The PDK used here is IHP SG13G2 with a modified .lib file: the timing, capacitance and power values were changed, while the .lef, .gds and wire RC files are unchanged. All results below are for the modified .lib, and differ from what the original PDK gives.

[config.mk]
export PLATFORM = ihp-sg13g2
export DESIGN_NAME = mem_fifo_ctrl_flat
export DESIGN_NICKNAME = d
export VERILOG_FILES = /design/src/rtl/mem_fifo_ctrl_if.sv /design/src/rtl/mem_fifo_ctrl.sv /design/src/flat_wrapper.sv
export SDC_FILE = /design/constraint.sdc
export NUM_CORES = 1
export LEC_CHECK = 0
export ABC_CLOCK_PERIOD_IN_PS = 2100
export BUFFER_PORTS_ARGS = -buffer_cell sg13g2_buf_4
export CAP_MARGIN = 20
export CELL_PAD_IN_SITES_DETAIL_PLACEMENT = 0
export CELL_PAD_IN_SITES_GLOBAL_PLACEMENT = 2
export CORE_AREA = 20 20 132 135
export CTS_BUF_LIST = sg13g2_buf_4
export DETAILED_ROUTE_END_ITERATION = 10
export DIE_AREA = 0 0 152 155
export LIB_FILES = /design/modified/sg13g2_stdcell_typ_1p20V_25C.lib
export PLACE_DENSITY = 0.83
export SETUP_SLACK_MARGIN = 0.02
export SLEW_MARGIN = 15
export SYNTH_ARGS = -nofsm -noshare
export SYNTH_HDL_FRONTEND = slang
export SYNTH_SLANG_ARGS = --single-unit
[constraint.sdc]
create_clock -name clk -period 2.1 [get_ports clk]
set_clock_uncertainty 0.2 [all_clocks]
set_input_delay 0.315 -clock clk [delete_from_list [all_inputs] [get_ports clk]]
set_output_delay 0.315 -clock clk [all_outputs]
set_load 0.01 [all_outputs]
[src/rtl/mem_fifo_ctrl_if.sv]
// Push/pop side of the mem_fifo_ctrl FIFO controller.
// The slave modport is the controller; the master modport is the datapath that pushes and pops.
interface mem_fifo_ctrl_if #(
  parameter int AW = 9,
  parameter int DW = 20
);
  logic          wr_en;
  logic [DW-1:0] wr_data;
  logic          rd_en;
  logic [DW-1:0] rd_data;
  logic          rd_dval;
  logic          full;
  logic          empty;
  logic [AW:0]   level;
  logic          ovf;
  logic          unf;
  logic          almost_full;
  logic          almost_empty;

  modport slave (
    input  wr_en, wr_data, rd_en,
    output rd_data, rd_dval, full, empty, level, ovf, unf, almost_full, almost_empty
  );

  modport master (
    output wr_en, wr_data, rd_en,
    input  rd_data, rd_dval, full, empty, level, ovf, unf, almost_full, almost_empty
  );
endinterface

[src/rtl/mem_fifo_ctrl.sv]
// FIFO controller driving the write and read ports of an external 2**AW x DW two-port memory.
// Optional almost_full/almost_empty watermarks are built when MEM_FIFO_WATERMARK_EN is defined.
module mem_fifo_ctrl #(
  parameter int AW     = 9,
  parameter int DW     = 20,
  parameter int AF_LVL = 448,
  parameter int AE_LVL = 64
) (
  input  logic          clk,
  input  logic          rst,
  mem_fifo_ctrl_if.slave fifo,
  output logic [AW-1:0] mem_wa,
  output logic          mem_write,
  output logic [DW-1:0] mem_d,
  output logic [AW-1:0] mem_ra,
  input  logic [DW-1:0] mem_q
);

  localparam logic [AW:0] DEPTH_LVL = (AW+1)'(1 << AW);

  logic [AW-1:0] wr_ptr_reg, rd_ptr_reg;
  logic [AW:0]   level_reg, level_next;
  logic          full_reg, empty_reg;
  logic          rd_dval_reg, ovf_reg, unf_reg;
  logic          push_ok, pop_ok;

  // Accept decisions use only registered flags, so no input reaches a flag combinationally.
  assign push_ok = fifo.wr_en & ~full_reg & ~rst;
  assign pop_ok  = fifo.rd_en & ~empty_reg & ~rst;

  always_comb begin
    level_next = level_reg;
    case ({push_ok, pop_ok})
      2'b10:   level_next = level_reg + 1'b1;
      2'b01:   level_next = level_reg - 1'b1;
      default: level_next = level_reg;
    endcase
  end

  always_ff @(posedge clk or posedge rst) begin
    if (rst) begin
      wr_ptr_reg  <= '0;
      rd_ptr_reg  <= '0;
      level_reg   <= '0;
      full_reg    <= 1'b0;
      empty_reg   <= 1'b1;
      rd_dval_reg <= 1'b0;
      ovf_reg     <= 1'b0;
      unf_reg     <= 1'b0;
    end else begin
      // Pointers wrap through natural AW-bit overflow.
      if (push_ok) wr_ptr_reg <= wr_ptr_reg + 1'b1;
      if (pop_ok)  rd_ptr_reg <= rd_ptr_reg + 1'b1;
      level_reg   <= level_next;
      full_reg    <= (level_next == DEPTH_LVL);
      empty_reg   <= (level_next == '0);
      rd_dval_reg <= pop_ok;
      if (fifo.wr_en && full_reg)  ovf_reg <= 1'b1;
      if (fifo.rd_en && empty_reg) unf_reg <= 1'b1;
    end
  end

`ifdef MEM_FIFO_WATERMARK_EN
  localparam logic [AW:0] AF_TH = (AW+1)'(AF_LVL);
  localparam logic [AW:0] AE_TH = (AW+1)'(AE_LVL);

  logic almost_full_reg, almost_empty_reg;

  always_ff @(posedge clk or posedge rst) begin
    if (rst) begin
      almost_full_reg  <= 1'b0;
      almost_empty_reg <= 1'b1;
    end else begin
      almost_full_reg  <= (level_next >= AF_TH);
      almost_empty_reg <= (level_next <= AE_TH);
    end
  end

  assign fifo.almost_full  = almost_full_reg;
  assign fifo.almost_empty = almost_empty_reg;
`else
  assign fifo.almost_full  = 1'b0;
  assign fifo.almost_empty = 1'b0;
`endif

  assign mem_wa    = wr_ptr_reg;
  assign mem_write = push_ok;
  assign mem_d     = fifo.wr_data;
  assign mem_ra    = rd_ptr_reg;

  assign fifo.rd_data = mem_q;
  assign fifo.rd_dval = rd_dval_reg;
  assign fifo.full    = full_reg;
  assign fifo.empty   = empty_reg;
  assign fifo.level   = level_reg;
  assign fifo.ovf     = ovf_reg;
  assign fifo.unf     = unf_reg;

endmodule

[src/flat_wrapper.sv]
// flat-port wrapper written by rule: the top's interface ports become plain ports
module mem_fifo_ctrl_flat 
#(
  parameter int AW     = 9,
  parameter int DW     = 20,
  parameter int AF_LVL = 448,
  parameter int AE_LVL = 64
)
  (clk, rst, mem_wa, mem_write, mem_d, mem_ra, mem_q, fifo_wr_en, fifo_wr_data, fifo_rd_en, fifo_rd_data, fifo_rd_dval, fifo_full, fifo_empty, fifo_level, fifo_ovf, fifo_unf, fifo_almost_full, fifo_almost_empty);
  mem_fifo_ctrl_if #(.AW(AW), .DW(DW)) fifo_i ();
  input  logic clk;
  input  logic rst;
  output logic [AW-1:0] mem_wa;
  output logic mem_write;
  output logic [DW-1:0] mem_d;
  output logic [AW-1:0] mem_ra;
  input  logic [DW-1:0] mem_q;
  input wire logic [$bits(fifo_i.wr_en)-1:0] fifo_wr_en;
  input wire logic [$bits(fifo_i.wr_data)-1:0] fifo_wr_data;
  input wire logic [$bits(fifo_i.rd_en)-1:0] fifo_rd_en;
  output wire logic [$bits(fifo_i.rd_data)-1:0] fifo_rd_data;
  output wire logic [$bits(fifo_i.rd_dval)-1:0] fifo_rd_dval;
  output wire logic [$bits(fifo_i.full)-1:0] fifo_full;
  output wire logic [$bits(fifo_i.empty)-1:0] fifo_empty;
  output wire logic [$bits(fifo_i.level)-1:0] fifo_level;
  output wire logic [$bits(fifo_i.ovf)-1:0] fifo_ovf;
  output wire logic [$bits(fifo_i.unf)-1:0] fifo_unf;
  output wire logic [$bits(fifo_i.almost_full)-1:0] fifo_almost_full;
  output wire logic [$bits(fifo_i.almost_empty)-1:0] fifo_almost_empty;
  assign fifo_i.wr_en = fifo_wr_en;
  assign fifo_i.wr_data = fifo_wr_data;
  assign fifo_i.rd_en = fifo_rd_en;
  assign fifo_rd_data = fifo_i.rd_data;
  assign fifo_rd_dval = fifo_i.rd_dval;
  assign fifo_full = fifo_i.full;
  assign fifo_empty = fifo_i.empty;
  assign fifo_level = fifo_i.level;
  assign fifo_ovf = fifo_i.ovf;
  assign fifo_unf = fifo_i.unf;
  assign fifo_almost_full = fifo_i.almost_full;
  assign fifo_almost_empty = fifo_i.almost_empty;
  mem_fifo_ctrl #(.AW(AW), .DW(DW), .AF_LVL(AF_LVL), .AE_LVL(AE_LVL)) u_core (.clk(clk), .rst(rst), .fifo(fifo_i), .mem_wa(mem_wa), .mem_write(mem_write), .mem_d(mem_d), .mem_ra(mem_ra), .mem_q(mem_q));
endmodule
[ihp-sg13g2_excerpts/config.mk]
# From ihp-sg13g2/config.mk (excerpt)
# A value set with ?= is a default, which the design's own settings replace.
export DONT_USE_CELLS += \
sg13g2_lgcp_1 \
sg13g2_sighold \
sg13g2_slgcp_1 \
sg13g2_dfrbp_2
export CORE_MARGIN ?= 17.5
export PLACE_DENSITY ?= 0.65
export MIN_ROUTING_LAYER    ?= Metal2
export MAX_ROUTING_LAYER    ?= Metal5
[ihp-sg13g2_excerpts/tech.lef]
# From ihp-sg13g2/lef/sg13g2_tech.lef (excerpt)
LAYER Metal1
  TYPE ROUTING ;
  DIRECTION HORIZONTAL ;
  PITCH 0.42 ;
  WIDTH 0.16 ;
END Metal1
LAYER Metal2
  TYPE ROUTING ;
  DIRECTION VERTICAL ;
  PITCH 0.48 ;
  WIDTH 0.20 ;
END Metal2
LAYER Metal3
  TYPE ROUTING ;
  DIRECTION HORIZONTAL ;
  PITCH 0.42 ;
  WIDTH 0.20 ;
END Metal3
LAYER Metal4
  TYPE ROUTING ;
  DIRECTION VERTICAL ;
  PITCH 0.48 ;
  WIDTH 0.20 ;
END Metal4
LAYER Metal5
  TYPE ROUTING ;
  DIRECTION HORIZONTAL ;
  PITCH 0.42 ;
  WIDTH 0.20 ;
END Metal5
# From ihp-sg13g2/lef/sg13g2_stdcell.lef (excerpt)
SITE CoreSite
  CLASS CORE ;
  SIZE 0.48 BY 3.78 ;
END CoreSite
[ihp-sg13g2_excerpts/setRC.tcl]
# From ihp-sg13g2/setRC.tcl (excerpt)
# Resistance in kohm and capacitance in pF, per um of wire. Final timing uses extracted values instead.
set_layer_rc -layer Metal2 -resistance 2.53519E-03 -capacitance 1.69121E-04
set_layer_rc -layer Metal3 -resistance 1.54329E-03 -capacitance 1.82832E-04
set_layer_rc -layer Metal4 -resistance 6.31424E-04 -capacitance 1.66454E-04
set_layer_rc -layer Metal5 -resistance 6.84051E-04 -capacitance 8.57431E-05
set_wire_rc -signal -resistance 2.07259E-03 -capacitance 1.73072E-04
set_wire_rc -clock -resistance 2.48603E-03 -capacitance 1.44812E-04
[ihp-sg13g2_excerpts/modified/cells.lib]
/* modified .lib: these are not the original PDK's values */
/* An excerpt, not the whole library; the values are the modified ones that the flow read. It holds,
   for a selection of cell families, the type with the most total area after synthesis of the first
   run. It also covers part of the worst setup path after synthesis of the first run. Some of that
   path's arcs have their delay table, with only the index points near the path's slews and loads.
   Of an arc's conditions, only those that set its delay on the path are kept. Further tables are
   examples, with their first few index points only. Other cells, attributes and tables are omitted.
   */
/* /design/modified/sg13g2_stdcell_typ_1p20V_25C.lib (modified) */
library (sg13g2_stdcell_typ_1p20V_25C) {
  delay_model : table_lookup;
  capacitive_load_unit (1,pf);
  leakage_power_unit : "1pW";
  time_unit : "1ns";
  voltage_unit : "1V";
  input_threshold_pct_fall : 50;
  input_threshold_pct_rise : 50;
  nom_voltage : 1.2;
  output_threshold_pct_fall : 50;
  output_threshold_pct_rise : 50;
  slew_lower_threshold_pct_fall : 20;
  slew_lower_threshold_pct_rise : 20;
  slew_upper_threshold_pct_fall : 80;
  slew_upper_threshold_pct_rise : 80;
  power_lut_template (POWER_7x7ds1) {
    variable_1 : input_transition_time;
    variable_2 : total_output_net_capacitance;
  }
  lu_table_template (TIMING_DELAY_7x7ds1) {
    variable_1 : input_net_transition;
    variable_2 : total_output_net_capacitance;
  }
  power_lut_template (passive_POWER_7x1ds1) {
    variable_1 : input_transition_time;
  }
  cell (sg13g2_a21oi_1) {
    area : 9.072;
    cell_leakage_power : 93.8711;
    pin (Y) {
      direction : "output";
      function : "!((A1*A2)+B1)";
      timing () {
        related_pin : "A2";
        timing_sense : negative_unate;
        timing_type : combinational;
        cell_rise (TIMING_DELAY_7x7ds1) {
          index_1 ("0.0966, 0.174");
          index_2 ("0.001, 0.0234");
          values ( \
            "0.0739808, 0.195477", \
            "0.089121, 0.220254" \
          );
        }
      }
    }
    pin (A1) {
      direction : "input";
      capacitance : 0.00364684;
    }
    pin (A2) {
      direction : "input";
      capacitance : 0.00368988;
    }
    pin (B1) {
      direction : "input";
      capacitance : 0.00348273;
    }
  }
  cell (sg13g2_and4_1) {
    area : 14.5152;
    cell_leakage_power : 145.833;
    pin (X) {
      direction : "output";
      function : "(A*B*C*D)";
      timing () {
        related_pin : "A";
        timing_sense : positive_unate;
        timing_type : combinational;
        cell_rise (TIMING_DELAY_7x7ds1) {
          index_1 ("0.0186, 0.0966");
          index_2 ("0.001, 0.0234");
          values ( \
            "0.10468, 0.180918", \
            "0.132351, 0.20922" \
          );
        }
      }
    }
    pin (A) {
      direction : "input";
      capacitance : 0.00277263;
    }
    pin (B) {
      direction : "input";
      capacitance : 0.00292007;
    }
    pin (C) {
      direction : "input";
      capacitance : 0.00291469;
    }
    pin (D) {
      direction : "input";
      capacitance : 0.00292401;
    }
  }
  cell (sg13g2_buf_1) {
    area : 7.2576;
    cell_leakage_power : 132.38;
    pin (X) {
      direction : "output";
      function : "A";
      timing () {
        related_pin : "A";
        timing_sense : positive_unate;
        timing_type : combinational;
        cell_rise (TIMING_DELAY_7x7ds1) {
          index_1 ("0.0186, 0.0966");
          index_2 ("0.001, 0.0234, 0.039");
          values ( \
            "0.0497009, 0.115315, 0.158891", \
            "0.0829743, 0.149228, 0.192875" \
          );
        }
      }
      internal_power () {
        related_pin : "A";
        rise_power (POWER_7x7ds1) {
          index_1 ("0.0186, 0.0966");
          index_2 ("0.001, 0.0234, 0.039");
          values ( \
            "0.00577156, 0.00618566, 0.00617503", \
            "0.00549748, 0.0058369, 0.00591447" \
          );
        }
      }
    }
    pin (A) {
      direction : "input";
      capacitance : 0.00287451;
    }
  }
  cell (sg13g2_dfrbpq_1) {
    area : 48.9888;
    cell_leakage_power : 607.514;
    pin (Q) {
      direction : "output";
      function : "IQ";
      timing () {
        related_pin : "CLK";
        timing_sense : non_unate;
        timing_type : rising_edge;
        cell_rise (TIMING_DELAY_7x7ds1) {
          index_1 ("0.0186, 0.0966");
          index_2 ("0.001, 0.0234, 0.039");
          values ( \
            "0.178196, 0.252574, 0.301954", \
            "0.221027, 0.29606, 0.345573" \
          );
        }
      }
    }
    pin (CLK) {
      direction : "input";
      capacitance : 0.00318513;
      internal_power () {
        rise_power (passive_POWER_7x1ds1) {
          index_1 ("0.0186, 0.0966");
          values ( \
            "0.00662808, 0.0063963" \
          );
        }
      }
    }
    pin (D) {
      direction : "input";
      capacitance : 0.00163256;
    }
    pin (RESET_B) {
      direction : "input";
      capacitance : 0.00584966;
    }
    ff (IQ,IQN) {
      clear : "RESET_B'";
      clocked_on : "CLK";
      next_state : "D";
    }
  }
  cell (sg13g2_inv_1) {
    area : 5.4432;
    cell_leakage_power : 81.9042;
    pin (Y) {
      direction : "output";
      function : "!(A)";
      timing () {
        related_pin : "A";
        timing_sense : negative_unate;
        timing_type : combinational;
        cell_rise (TIMING_DELAY_7x7ds1) {
          index_1 ("0.0186, 0.0966, 0.174");
          index_2 ("0.001, 0.0234, 0.039");
          values ( \
            "0.0189195, 0.0781051, 0.117886", \
            "0.0366467, 0.117189, 0.158555", \
            "0.0455026, 0.148148, 0.194338" \
          );
        }
      }
    }
    pin (A) {
      direction : "input";
      capacitance : 0.0029248;
    }
  }
  cell (sg13g2_mux2_1) {
    area : 18.144;
    cell_leakage_power : 197.071;
    pin (X) {
      direction : "output";
      function : "(!S*A0)+(S*A1)";
      timing () {
        related_pin : "S";
        timing_sense : negative_unate;
        timing_type : combinational;
        when : "(A0 * !A1)";
        cell_fall (TIMING_DELAY_7x7ds1) {
          index_1 ("0.0186, 0.0966, 0.174");
          index_2 ("0.001, 0.0234");
          values ( \
            "0.20791, 0.307026", \
            "0.257988, 0.356995", \
            "0.289899, 0.38873" \
          );
        }
      }
    }
    pin (A0) {
      direction : "input";
      capacitance : 0.00333666;
    }
    pin (A1) {
      direction : "input";
      capacitance : 0.00346153;
    }
    pin (S) {
      direction : "input";
      capacitance : 0.00606037;
    }
  }
  cell (sg13g2_nand3_1) {
    area : 9.072;
    cell_leakage_power : 76.7226;
    pin (Y) {
      direction : "output";
      function : "!(A*B*C)";
    }
    pin (A) {
      direction : "input";
      capacitance : 0.00282217;
    }
    pin (B) {
      direction : "input";
      capacitance : 0.0029493;
    }
    pin (C) {
      direction : "input";
      capacitance : 0.00291959;
    }
  }
  cell (sg13g2_nand4_1) {
    area : 10.8864;
    pin (Y) {
      direction : "output";
      function : "!(A*B*C*D)";
      timing () {
        related_pin : "B";
        timing_sense : negative_unate;
        timing_type : combinational;
        cell_fall (TIMING_DELAY_7x7ds1) {
          index_1 ("0.174, 0.3294, 0.6408");
          index_2 ("0.001, 0.0234");
          values ( \
            "0.134022, 0.36145", \
            "0.164915, 0.42552", \
            "0.208395, 0.53185" \
          );
        }
      }
    }
    pin (A) {
      direction : "input";
      capacitance : 0.00281361;
    }
    pin (B) {
      direction : "input";
      capacitance : 0.00295013;
    }
    pin (C) {
      direction : "input";
      capacitance : 0.00296849;
    }
    pin (D) {
      direction : "input";
      capacitance : 0.00293935;
    }
  }
  cell (sg13g2_nor2b_1) {
    area : 9.072;
    pin (Y) {
      direction : "output";
      function : "!(A+!B_N)";
      timing () {
        related_pin : "B_N";
        timing_sense : positive_unate;
        timing_type : combinational;
        cell_rise (TIMING_DELAY_7x7ds1) {
          index_1 ("0.0186, 0.0966, 0.174");
          index_2 ("0.0234, 0.039, 0.0648");
          values ( \
            "0.235711, 0.339873, 0.51198", \
            "0.274903, 0.379385, 0.551666", \
            "0.300122, 0.404566, 0.576972" \
          );
        }
      }
    }
    pin (A) {
      direction : "input";
      capacitance : 0.00429752;
    }
    pin (B_N) {
      direction : "input";
      capacitance : 0.00333092;
    }
  }
  cell (sg13g2_nor3_1) {
    area : 9.072;
    cell_leakage_power : 74.1656;
    pin (Y) {
      direction : "output";
      function : "!(A+B+C)";
    }
    pin (A) {
      direction : "input";
      capacitance : 0.00442614;
    }
    pin (B) {
      direction : "input";
      capacitance : 0.00444272;
    }
    pin (C) {
      direction : "input";
      capacitance : 0.00426118;
    }
  }
  cell (sg13g2_o21ai_1) {
    area : 9.072;
    cell_leakage_power : 169.698;
    pin (Y) {
      direction : "output";
      function : "!((A1+A2)*B1)";
      timing () {
        related_pin : "A1";
        timing_sense : negative_unate;
        timing_type : combinational;
        cell_rise (TIMING_DELAY_7x7ds1) {
          index_1 ("0.0186, 0.0966");
          index_2 ("0.001, 0.0234");
          values ( \
            "0.0761993, 0.254935", \
            "0.108697, 0.291876" \
          );
        }
      }
    }
    pin (A1) {
      direction : "input";
      capacitance : 0.00394471;
    }
    pin (A2) {
      direction : "input";
      capacitance : 0.0039085;
    }
    pin (B1) {
      direction : "input";
      capacitance : 0.00375527;
    }
  }
  cell (sg13g2_or2_1) {
    area : 9.072;
    cell_leakage_power : 105.703;
    pin (X) {
      direction : "output";
      function : "(A+B)";
    }
    pin (A) {
      direction : "input";
      capacitance : 0.00318469;
    }
    pin (B) {
      direction : "input";
      capacitance : 0.00296328;
    }
  }
  cell (sg13g2_or4_1) {
    area : 14.5152;
    pin (X) {
      direction : "output";
      function : "(A+B+C+D)";
      timing () {
        related_pin : "A";
        timing_sense : positive_unate;
        timing_type : combinational;
        cell_fall (TIMING_DELAY_7x7ds1) {
          index_1 ("0.0186, 0.0966");
          index_2 ("0.001, 0.0234, 0.039");
          values ( \
            "0.165829, 0.24323, 0.279776", \
            "0.189134, 0.266516, 0.303702" \
          );
        }
      }
    }
    pin (A) {
      direction : "input";
      capacitance : 0.00333833;
    }
    pin (B) {
      direction : "input";
      capacitance : 0.00322132;
    }
    pin (C) {
      direction : "input";
      capacitance : 0.00317906;
    }
    pin (D) {
      direction : "input";
      capacitance : 0.00307315;
    }
  }
  cell (sg13g2_tielo) {
    area : 7.2576;
    cell_leakage_power : 60.7404;
    pin (L_LO) {
      direction : "output";
      function : "0";
    }
  }
  cell (sg13g2_xnor2_1) {
    area : 14.5152;
    cell_leakage_power : 255.145;
    pin (Y) {
      direction : "output";
      function : "!(A^B)";
      timing () {
        related_pin : "A";
        timing_sense : non_unate;
        timing_type : combinational;
        cell_rise (TIMING_DELAY_7x7ds1) {
          index_1 ("0.0186, 0.0966, 0.174");
          index_2 ("0.001, 0.0234");
          values ( \
            "0.0500444, 0.171502", \
            "0.0753828, 0.201096", \
            "0.0911234, 0.226658" \
          );
        }
      }
      internal_power () {
        related_pin : "B";
        rise_power (POWER_7x7ds1) {
          index_1 ("0.0186, 0.0966, 0.174");
          index_2 ("0.001, 0.0234");
          values ( \
            "0.00604554, 0.00602042", \
            "0.00578928, 0.00590909", \
            "0.00579352, 0.00591969" \
          );
        }
      }
    }
    pin (A) {
      direction : "input";
      capacitance : 0.00702724;
    }
    pin (B) {
      direction : "input";
      capacitance : 0.00636039;
    }
  }
}
(results with the modified .lib)
; ---- Cells and area after synthesis of the first run, for the excerpt's cell types
[synth_cells_by_type]
columns = lib_cell, count, area_um2
row1 = dfrbpq_1, 33, 1616.6
row2 = buf_1, 42, 304.8
row3 = xnor2_1, 20, 290.3
row4 = nand3_1, 11, 99.8
row5 = a21oi_1, 9, 81.6
row6 = and4_1, 5, 72.6
row7 = nor3_1, 8, 72.6
row8 = inv_1, 8, 43.5
row9 = nand4_1, 4, 43.5
row10 = mux2_1, 2, 36.3
row11 = o21ai_1, 4, 36.3
row12 = or2_1, 4, 36.3
row13 = or4_1, 2, 29.0
row14 = nor2b_1, 2, 18.1
row15 = tielo, 1, 7.3
row16 = other types (17), 42, 484.4
row17 = all cells, 197, 3273.2

; ---- Cell delays on the worst setup path before layout of the first run
; No wires, ideal clock.
[synth_launch]
kind = input -> register
input_arrival_ns = 0.3150
[synth_path_arcs]
columns = lib_cell, pins, edge_in_out, input_slew_ns, output_load_pF, arc_delay_ns
row1 = nor2b_1, B_N to Y, rise to rise, 0.0000, 0.0274, 0.2528
row2 = nand4_1, B to Y, rise to fall, 0.2797, 0.0036, 0.1844
row3 = a21oi_1, A2 to Y, fall to rise, 0.1285, 0.0126, 0.1454
row4 = mux2_1, S to X, rise to fall, 0.1220, 0.0033, 0.2787
row5 = or4_1, A to X, fall to fall, 0.0555, 0.0071, 0.1979
row6 = or2_1, B to X, fall to fall, 0.0491, 0.0016, 0.0893
[synth_capture]
arrival_ns = 1.4636
required_ns = 1.7650
slack_ns = 0.3014

(results with the modified .lib)
==> results of run 1 <==
worst max path at each step:
stage	startpoint	endpoint	slack, ns	cells after the start
2_1_floorplan	fifo_wr_en	u_core.fifo.empty	0.30	6
3_3_place_gp	u_core.fifo.level[1]	u_core.fifo.empty	0.26	6
3_5_place_dp	rst	u_core.mem_wa[8]	0.25	7
4_1_cts	u_core.fifo.level[1]	u_core.fifo.empty	0.22	6
5_1_grt	u_core.fifo.level[1]	u_core.fifo.empty	0.09	7
6_report	u_core.fifo.level[1]	u_core.fifo.empty	0.23	6
where the power goes:
| group | switching [mW] | internal [mW] |
|---|---|---|
| clock | 0.172 | 0.165 |
| sequential | 0.178 | 0.677 |
| combinational | 0.259 | 0.319 |
routing by layer:
metal	track usage	vias up
Metal5	0	-
Metal4	0.001581	0
Metal3	0.06148	14
Metal2	0.08320	584
Metal1	-	688
final cells by class:
class / count / area [µm²]
clock buffers: 9 / 130.6
clock inverters: 7 / 38.10
fillers: 824 / 8491
inverters: 8 / 43.55
multi-input cells: 111 / 1268
flip-flops and latches: 33 / 1617
tie cells: 2 / 14.52
repair buffers: 50 / 656.8
critical path, delay by kind of cell (launching register included):
family,cells,cell delay [ns]
multiplexers,2,0.41
flip-flops,1,0.34
AND/OR/NAND/NOR,4,0.80
cell families (layout without fill, tap and decap cells):
family / count (synthesis) / in the layout / synth area share
muxes: 2 / 2 / 0.01109
xor gates and xnor gates: 28 / 28 / 0.1242
buffers and inverters: 52 / 74 / 0.1164
DFF: 33 / 33 / 0.4939
AOI/OAI and AO/OA: 17 / 17 / 0.05266
and+or+nand+nor: 64 / 64 / 0.1996
other: 1 / 2 / 0.002217
per-stage QoR:
step / instance area [µm²] / instances / util
4_1_cts: 3769 / 220 / 0.3074
5_1_grt: 3769 / 220 / 0.3074
3_3_place_gp: 3600 / 204 / 0.2936
6_report: 3769 / 220 / 0.3074
3_5_place_dp: 3600 / 204 / 0.2936
2_1_floorplan: 3280 / 198 / -
synth_stat cells (2+ instances only):
cell type / instances / area [µm²]
buf_1: 42 / 304.8
dfrbpq_1: 33 / 1617
xnor2_1: 20 / 290.3
nand3_1: 11 / 99.79
nand2_1: 10 / 72.58
a21oi_1: 9 / 81.65
inv_1: 8 / 43.55
nor3_1: 8 / 72.58
xor2_1: 8 / 116.1
and4_1: 5 / 72.58
nand4_1: 4 / 43.55
nor2_1: 4 / 29.03
o21ai_1: 4 / 36.29
or2_1: 4 / 36.29
and2_1: 3 / 27.22
a21o_1: 2 / 25.40
a221oi_1: 2 / 29.03
mux2_1: 2 / 36.29
nand2b_1: 2 / 18.14
nand2b_2: 2 / 29.03
nor2b_1: 2 / 18.14
or4_1: 2 / 29.03
==> metrics.yaml, run 1 <==
timing:
  hold_viol: 0
  fin_ws_ns: 0.2257
  worstMarginPinSlew_ns: 0.3473
  slew_headroom: 0.8615
  min_period_ns: 1.874
  rsz0062_at_grt: "no"
  fmax_ghz: 0.5335
  fin_setup_tns_ns: 0
  drv_fanout: 0
  slew_viol_final: 0
  hold_ws_ns: 0.06502
  post-route-period-util: 0.8925
  setup_viol: 0
global_route:
  overflow: 0
  first_global_vias: 1401
  grt_start_max_net_pins: 9
  grt_pass1_wl_mm: 9.165
  antenna_found_initial: 0
  grt_use_total: 0.03589
layout:
  nets: 259
  layout_common_cells: "47 x buf_4, 33 x dfrbpq_1, 20 x xnor2_1"
  final_common_cell: "buf_4"
  largest_register_ffs: 10
  drive_gt1_frac: 0.2545
  diodes: 0
  syn_to_final_growth_pct: 15.13
cts:
  clock_path_buffers: 2
  clkSinkCount: 33
  root_buffer: "buf_4"
  tritoncts: "done"
  cts_resized: 0
  htree_levels: 3
  cts_buffers: 9
  clk_pin_slew_worst_paths_ns: 0.04
  cts_setup_buffers: 0
  clk_latency_ns: 0.23
  ctsHoldBuffers: 0
die:
  ios: 120
  die_x_um: 152
  core_area_mm2: 0.01226
  rows: 29
  die_h_um: 155
  n_tap_cell: 0
  start_util: 0.2670
  die_area_mm2: 0.02356
synth:
  ys_seq_area_frac: 0.4939
  syn-instance-count: 197
  ys.flop_type: "dfrbpq_1"
  ys_ff_latch: 33
  avgSynthCellArea_um2: 16.62
  ys_types: 32
  syn_area_mm2: 0.003273
  yosys_warnings: 1
worst_hold_path:
  min_path_cells: 2
  hp-start: "fifo_wr_en"
  hp-class: "in -> reg"
  hold_end: "u_core.fifo.ovf"
drt:
  routed_wl_mm: 5.765
  routed.top_layer: "Metal4"
  drc: 0
  num_vias: 1286
  firstDrtPassIters: 3
  dr_wl_metal3_mm: 2.832
  dr_wl_metal4_um: 32
  wl_per_cell_um: 26.20
  drt-metal2-wl_mm: 2.900
  ant_nets: 0
  dr.first_iter.drc_count: 22
  viasPerCell: 5.845
placement:
  place_ws_ns: 0.2462
  port_buffers: 37
  gp_congestion: 0.5182
  dp_hpwl_mm: 4.552
worst_setup_path:
  r2r_start: "u_core.fifo.level[1]"
  rrSetupSlack_ns: 0.23
  critPathMaxStageDelay_ns: 0.34
  criticalPathCategory: "reg -> reg"
  end_kind: "flip-flop"
  cp.required_ns: 2.01
  r2r_cells: 6
  crit_chain: "nand3b_1 > or4_1 > mux2_1 > mux2_1 > or4_1 > or2_1"
  r2r_end: "u_core.fifo.empty"
  cp-start-kind: "flip-flop"
  cp_slowest_cell: "dfrbpq_1"
  worst-path-max-fanout: 8
  worstPathArrival_ns: 1.79
pwr:
  total_power_mw: 1.770
  peakVddDrop_v: 0.003006
  p_per_area_mw_per_mm2: 469.8
  leakage_nw: 582.6
run_status:
  status: "finished, final reports clean"
job:
  maxCapViolations: 0
(Power assumes the default switching activity.)
==> run 2: changes to the inputs <==
--- a/config.mk
+++ b/config.mk
@@ -5,9 +5,8 @@
 export SDC_FILE = /design/constraint.sdc
 export NUM_CORES = 1
 export LEC_CHECK = 0
-export ABC_CLOCK_PERIOD_IN_PS = 2100
+export ABC_CLOCK_PERIOD_IN_PS = 1800
 export BUFFER_PORTS_ARGS = -buffer_cell sg13g2_buf_4
-export CAP_MARGIN = 20
 export CELL_PAD_IN_SITES_DETAIL_PLACEMENT = 0
 export CELL_PAD_IN_SITES_GLOBAL_PLACEMENT = 2
 export CORE_AREA = 20 20 132 135
==> constraint.sdc (replaced) <==
create_clock -name clk -period 1.8 [get_ports clk]
set_clock_uncertainty 0.2 [all_clocks]
set_input_delay 0.27 -clock clk [delete_from_list [all_inputs] [get_ports clk]]
set_output_delay 0.27 -clock clk [all_outputs]
set_load 0.05 [all_outputs]
(results with the modified .lib)
==> run 2 against run 1 <==
  * Clock-buffer cell count did not move
  * Wire length decreased by 0.43%
  * Flip-flop and latch count did not move
  * Maximum frequency up 10%
  * Critical endpoint unchanged
  * Largest power group is now combinational cells
==> metrics.yaml, run 2 (same netlist as run 1, synthesis figures left out) <==
pwr:
  intPower_mw: 1.370  # +18%
  peakVddDrop_v: 0.005429  # +81%
  clockPowerShare: 0.162  # -0.029
  p_comb_frac: 0.423  # +0.096
  switching_share: 0.4347  # +0.09074
  total_power_mw: 2.426  # +37%
  p_per_area_mw_per_mm2: 635.7  # +35%
  leakage_nw: 579.4  # -0.54%
  p_seq_frac: 0.415  # -0.068
  p_switching_mw: 1.054  # +73%
run_status:
  status: "finished, final reports clean"
placement:
  port_buffers: 37  # unchanged
  dp_hpwl_mm: 4.502  # -1.1%
  dp_cells: 210  # +2.9%
  gp_congestion: 0.5205  # +0.44%
layout:
  drive_gt1_frac: 0.2643  # +0.009772
  layout_common_cells: "47 x buf_4, 30 x dfrbpq_1, 20 x xnor2_1"
  largest_register_ffs: 10  # unchanged
  diodes: 0  # unchanged
  nets: 266  # +2.7%
  final_common_cell: "buf_4"
  instances_no_fill: 227  # +3.2%
  syn_to_final_growth_pct: 16.57
drt:
  dr_wl_metal4_um: 21  # -34%
  routed_wl_mm: 5.740  # -0.43%
  ant_nets: 0  # unchanged
  viasPerCell: 5.692  # -2.6%
  dr.first_iter.drc_count: 66  # +200%
  firstDrtPassIters: 4  # +1
  routed.top_layer: "Metal4"
  drt-metal2-wl_mm: 3.004  # +3.6%
  wl_per_cell_um: 25.29  # -3.5%
  drc: 0  # unchanged
  num_vias: 1292  # +0.47%
  dr_wl_metal3_mm: 2.714  # -4.2%
worst_setup_path:
  r2r_cells: 6  # unchanged
  cp-start-kind: "flip-flop"
  cp.required_ns: 1.71  # -0.30 ns
  criticalPathCategory: "reg -> reg"
  end_kind: "flip-flop"
  r2r_end: "u_core.fifo.empty"
  rrSetupSlack_ns: 0.10  # -0.13 ns
  r2r_start: "u_core.fifo.level[2]"
  worstPathArrival_ns: 1.61  # -0.18 ns
  worst-path-max-fanout: 5  # -3
  critPathCapture: "u_core.fifo.empty"
  cp-startpoint: "u_core.fifo.level[2]"
cts:
  clock_path_buffers: 2  # unchanged
  cts_buffers: 9  # unchanged
  tritoncts: "done"
  root_buffer: "buf_4"
  clkSinkCount: 33  # unchanged
  htree_levels: 3  # unchanged
  clk_latency_ns: 0.23  # about the same
  clk_pin_slew_worst_paths_ns: 0.04  # about the same
  ctsHoldBuffers: 0  # unchanged
global_route:
  first_global_vias: 1384  # -1.2%
  grt_pass1_wl_mm: 9.072  # -1.0%
  grt_use_total: 0.03560  # -0.0002963
  grt_start_max_net_pins: 9  # unchanged
  overflow: 0  # unchanged
  antenna_found_initial: 0  # unchanged
timing:
  hold_viol: 0  # unchanged
  drv_fanout: 0  # unchanged
  slew_viol_final: 0  # unchanged
  fmax_ghz: 0.5884  # +10%
  slew_headroom: 0.8987  # +0.03722
  rsz0062_at_grt: "no"
  worstMarginPinSlew_ns: 0.2540  # -0.09332 ns
  fin_setup_tns_ns: 0  # unchanged
  post-route-period-util: 0.9441  # +0.05157
  setup_viol: 0  # unchanged
  hold_ws_ns: 0.02633  # -0.03869 ns
  min_period_ns: 1.699  # -0.1749 ns
die:
  die_h_um: 155  # unchanged
  die_x_um: 152  # unchanged
  start_util: 0.2670  # unchanged
  die_area_mm2: 0.02356  # unchanged
  ios: 120  # unchanged
  core_area_mm2: 0.01226  # unchanged
  rows: 29  # unchanged
  n_tap_cell: 0  # unchanged
worst_hold_path:
  hp-class: "in -> reg"
job:
  maxCapViolations: 0  # unchanged
## run 2: changes by cell type in the layout (fill, tap and decap cells not counted), sizes merged
cell / change
buf: +7
## run 2: worst min path at each step
stage,start,to,depth (start not counted)
2_1_floorplan,fifo_wr_en,u_core.fifo.ovf,1
3_3_place_gp,u_core.fifo.unf,u_core.fifo.unf,1
3_5_place_dp,u_core.fifo.unf,u_core.fifo.unf,1
4_1_cts,fifo_wr_en,u_core.fifo.ovf,2
5_1_grt,fifo_rd_en,u_core.fifo.unf,2
6_report,fifo_wr_en,u_core.fifo.ovf,2
## run 2: metrics by stage
stage	worst slack (ns)	instance area [µm²]	utilization
after floorplan	0.02089	3290	-
after global placement	0.05012	3636	0.2966
after detailed placement	0.03774	3636	0.2966
after CTS	0.1068	3805	0.3103
after global routing	0.04160	3816	0.3112
final	0.1006	3816	0.3112
## run 2: power groups by stage
stage,registers (mW),logic (mW),clock network (mW)
floorplan,1.36,0.369,0
global placement,1.02,1.04,0
detailed placement,1.02,1.04,0
CTS,1.01,1.05,0.408
global route,1.04,1.10,0.437
finish,1.01,1.03,0.392
## run 2: worst max-delay path, stage by stage, from the launching register on
cell and delay (ns):
dfrbpq_1 0.26, nor3_2 0.24, nand3_1 0.15, a21oi_1 0.13, mux2_1 0.29, or4_1 0.21
or2_1 0.09
## run 2: cell type report
type | instances | area (µm²)
sequential | 33 | 1622
clock inverter | 7 | 38.10
fill | 829 | 8444
tie | 2 | 14.52
timing repair buffer | 57 | 691.3
inverter | 8 | 43.55
clock buffer | 9 | 130.6
multi-input combinational | 111 | 1276
## run 2: per-layer routing
metal | vias to the layer above | GRT usage
Metal5 | - | 0
Metal4 | 0 | 0.0003953
Metal3 | 10 | 0.05825
Metal2 | 576 | 0.08735
Metal1 | 706 | -
## run 2: timing repair
| item | CTS | global route |
|---|---|---|
| endpoints found under the setup margin | 0 | 2 |
| setup buffers | 0 | 1 |
| resized for setup | 0 | 1 |
==> run 3: changes to the inputs <==
--- a/config.mk
+++ b/config.mk
@@ -5,14 +5,15 @@
 export SDC_FILE = /design/constraint.sdc
 export NUM_CORES = 1
 export LEC_CHECK = 0
+export ABC_AREA = 1
 export ABC_CLOCK_PERIOD_IN_PS = 1800
 export BUFFER_PORTS_ARGS = -buffer_cell sg13g2_buf_4
 export CELL_PAD_IN_SITES_DETAIL_PLACEMENT = 0
 export CELL_PAD_IN_SITES_GLOBAL_PLACEMENT = 2
-export CORE_AREA = 20 20 132 135
+export CORE_AREA = 20 20 134 137
 export CTS_BUF_LIST = sg13g2_buf_4
 export DETAILED_ROUTE_END_ITERATION = 10
-export DIE_AREA = 0 0 152 155
+export DIE_AREA = 0 0 154 157
 export LIB_FILES = /design/modified/sg13g2_stdcell_typ_1p20V_25C.lib
 export PLACE_DENSITY = 0.83
 export SETUP_SLACK_MARGIN = 0.02
(results with the modified .lib)
==> run 3 against run 2 <==
  * The run now ends with setup timing unresolved
  * Global-route usage down 0.21 points
  * Worst hold slack improved by 0.091 ns
  * Cell count up 27%
  * Wire length is 1.3% lower
  * Sequential share of layout area is 5.2 points lower
  * Die area is 2.6% higher
  * Critical endpoint unchanged
  * Largest power group unchanged
==> metrics.yaml, run 3 <==
global_route:
  overflow: 0  # unchanged
  antenna_found_initial: 0  # unchanged
  grt_start_max_net_pins: 9  # unchanged
  grt_pass1_wl_mm: 8.798  # -3.0%
  first_global_vias: 1486  # +7.4%
  grt_use_total: 0.03346  # -0.002135
timing:
  setup_viol: 4  # +4
  hold_viol: 0  # unchanged
  fin_ws_ns: -0.1628  # -0.2634 ns
  slew_headroom: 0.9064  # +0.007685
  fin_setup_tns_ns: -0.5235  # -0.5235 ns
  worstMarginPinSlew_ns: 0.2348  # -0.01927 ns
  drv_fanout: 0  # unchanged
  fmax_ghz: 0.5095  # -13%
  rsz0062_at_grt: "yes"
  hold_ws_ns: 0.1176  # +0.09128 ns
  slew_viol_final: 0  # unchanged
  min_period_ns: 1.963  # +0.2634 ns
  post-route-period-util: 1.090  # +0.1463
placement:
  port_buffers: 37  # unchanged
  placed_area_mm2: 0.003981  # +9.5%
  place_ws_ns: -0.3368  # -0.3745 ns
  dp_hpwl_mm: 4.525  # +0.51%
  gp_congestion: 0.4783  # -8.1%
synth:
  yosys_warnings: 1  # unchanged
  syn_area_mm2: 0.003440  # +5.1%
  ys_types: 27  # -16%
  synthTopCellsByCount: "42 x buf_1, 33 x dfrbpq_1, 20 x xnor2_1"
  yosys-top-cells-area: "dfrbpq_1 47%, buf_1 8.9%, xnor2_1 8.4%"
  synth-compound-area-share: 0.07964  # +0.02698
  avgSynthCellArea_um2: 15.57  # -6.3%
  synth-simple-area-share: 0.1756  # -0.02392
  synth.most_common_cell: "buf_1"
  ys.flop_type: "dfrbpq_1"
  synth_top_area_share: 0.4699  # -0.02397
  synth.mux.area_fraction: 0  # -0.01109
  syn-instance-count: 221  # +12%
  ys_seq_area_frac: 0.4699  # -0.02397
  yosys.area.top_type: "dfrbpq_1"
  ys_ff_latch: 33  # unchanged
  yosys.area_share.xor_xnor: 0.1224  # -0.001806
  synth_comb_area_leader: "simple AND/OR/NAND/NOR gates"
cts:
  root_buffer: "buf_4"
  clk_latency_ns: 0.24  # about the same
  tritoncts: "done"
  cts_buffers: 9  # unchanged
  clkSinkCount: 33  # unchanged
  htree_levels: 3  # unchanged
  clock_path_buffers: 2  # unchanged
  clk_pin_slew_worst_paths_ns: 0.04  # about the same
drt:
  wl_per_cell_um: 19.66  # -22%
  dr_wl_metal3_mm: 2.524  # -7.0%
  routed_wl_mm: 5.663  # -1.3%
  drc: 0  # unchanged
  dr.first_iter.drc_count: 24  # -64%
  dr_wl_metal4_um: 38  # +81%
  ant_nets: 0  # unchanged
  viasPerCell: 4.840  # -15%
  routed.top_layer: "Metal4"
  num_vias: 1394  # +7.9%
  firstDrtPassIters: 4  # unchanged
  drt-metal2-wl_mm: 3.100  # +3.2%
die:
  die_x_um: 154  # +1.3%
  die_h_um: 157  # +1.3%
  rows: 30  # +3.4%
  n_tap_cell: 0  # unchanged
  core_area_mm2: 0.01290  # +5.2%
  ios: 120  # unchanged
  die_area_mm2: 0.02418  # +2.6%
  start_util: 0.2667  # -0.0003158
worst_hold_path:
  min_path_cells: 1  # -1
  hp-start: "u_core.fifo.ovf"
  hold_end: "u_core.fifo.ovf"
  hp-class: "reg -> reg"
worst_setup_path:
  cpMostUsedCell: "nand2_2"
  r2r_cells: 16  # +10
  criticalPathCategory: "reg -> reg"
  worstPathArrival_ns: 1.88  # +0.27 ns
  cp-start-kind: "flip-flop"
  r2r_end: "u_core.fifo.empty"
  r2r_start: "u_core.fifo.empty"
  crit_chain: "and2_2 > nand3_1 > buf_4 > nor2_2 > a21oi_2 > nand2_2 > nand4_1 > buf_1 > a21oi_2 > nand2_2 > a21oi_2 > nand2_2 > nand2_2 > a21oi_2 > xnor2_1 > nand2_2"
  critPathMaxStageDelay_ns: 0.21  # -0.08 ns
  worst-path-max-fanout: 7  # +2
  cp.buffers_inverters: 2  # +2
  end_kind: "flip-flop"
  crit_family: "simple AND/OR/NAND/NOR gates"
  cp_slowest_cell: "dfrbpq_1"
  rrSetupSlack_ns: -0.16  # -0.26 ns
  cp.required_ns: 1.71  # about the same
layout:
  drive_gt1_frac: 0.3681  # +0.1037
  nets: 327  # +23%
  syn_to_final_growth_pct: 26.21
  largest_register_ffs: 10  # unchanged
  diodes: 0  # unchanged
  final_common_cell: "buf_1"
  layout_common_cells: "51 x buf_1, 48 x buf_4, 32 x dfrbpq_1"
  fillCellCount: 867  # +4.6%
  stdcell_area_mm2: 0.004342  # +14%
run_status:
  status: "finished, violations left"
  violations: "setup timing"
pwr:
  p_per_area_mw_per_mm2: 615.4  # -3.2%
  leakage_nw: 591.4  # +2.1%
  total_power_mw: 2.672  # +10%
  peakVddDrop_v: 0.008506  # +57%
job:
  maxCapViolations: 0  # unchanged
[run 3: routing by layer]
| metal | GRT usage | vias to the layer above |
|---|---|---|
| Metal1 | - | 788 |
| Metal2 | 0.08041 | 586 |
| Metal3 | 0.05501 | 20 |
| Metal4 | 0.001947 | 0 |
| Metal5 | 0 | - |
[run 3: report_power, final]
group	total, mW	internal [mW]	switching, mW
Clock	0.394	0.192	0.201
Sequential	0.956	0.783	0.173
Combinational	1.32	0.520	0.801
Total	2.67	1.50	1.18
[run 3: cells by family (layout without fill, tap and decap cells)]
family / count (synthesis) / in the layout
AO/OA/AOI/OAI: 26 / 26
other: 1 / 2
XOR/XNOR: 29 / 29
buffers and inverters: 67 / 133
AND/OR/NAND/NOR: 65 / 65
flip-flops: 33 / 33
[run 3: worst max path at each step]
| stage | end | depth (start not counted) | start |
|---|---|---|---|
| 2_1_floorplan | u_core.fifo.empty | 16 | u_core.fifo.full |
| 3_3_place_gp | u_core.fifo.full | 15 | fifo_rd_en |
| 3_5_place_dp | u_core.fifo.empty | 16 | fifo_rd_en |
| 4_1_cts | u_core.fifo.empty | 16 | u_core.fifo.empty |
| 5_1_grt | u_core.fifo.empty | 16 | u_core.fifo.empty |
| 6_report | u_core.fifo.empty | 16 | u_core.fifo.empty |
[run 3: stage by stage]
stage,util,instances
final,0.3366,288
after global routing,0.3366,288
after CTS,0.3264,276
after detailed placement,0.3086,255
after global placement,0.3086,255
after floorplan,-,222
[run 3: layout make-up]
| cell class | instances | area, µm² | share of cell area |
|---|---|---|---|
| Sequential cell | 33 | 1618 | 0.3728 |
| Multi-Input combinational cell | 120 | 1386 | 0.3193 |
| Timing Repair Buffer | 95 | 996.1 | 0.2294 |
| Inverter | 22 | 157.9 | 0.03636 |
| Clock buffer | 9 | 130.6 | 0.03009 |
| Clock inverter | 7 | 38.10 | 0.008776 |
| Tie cell | 2 | 14.52 | 0.003343 |
[run 3: repair_timing]
item	CTS	global route
endpoints found under the hold margin	0	2
setup buffers	5	10
pin swaps	9	4
hold buffers	0	2
setup endpoints to repair	8	12
cloned	0	0
gates resized for setup	6	5
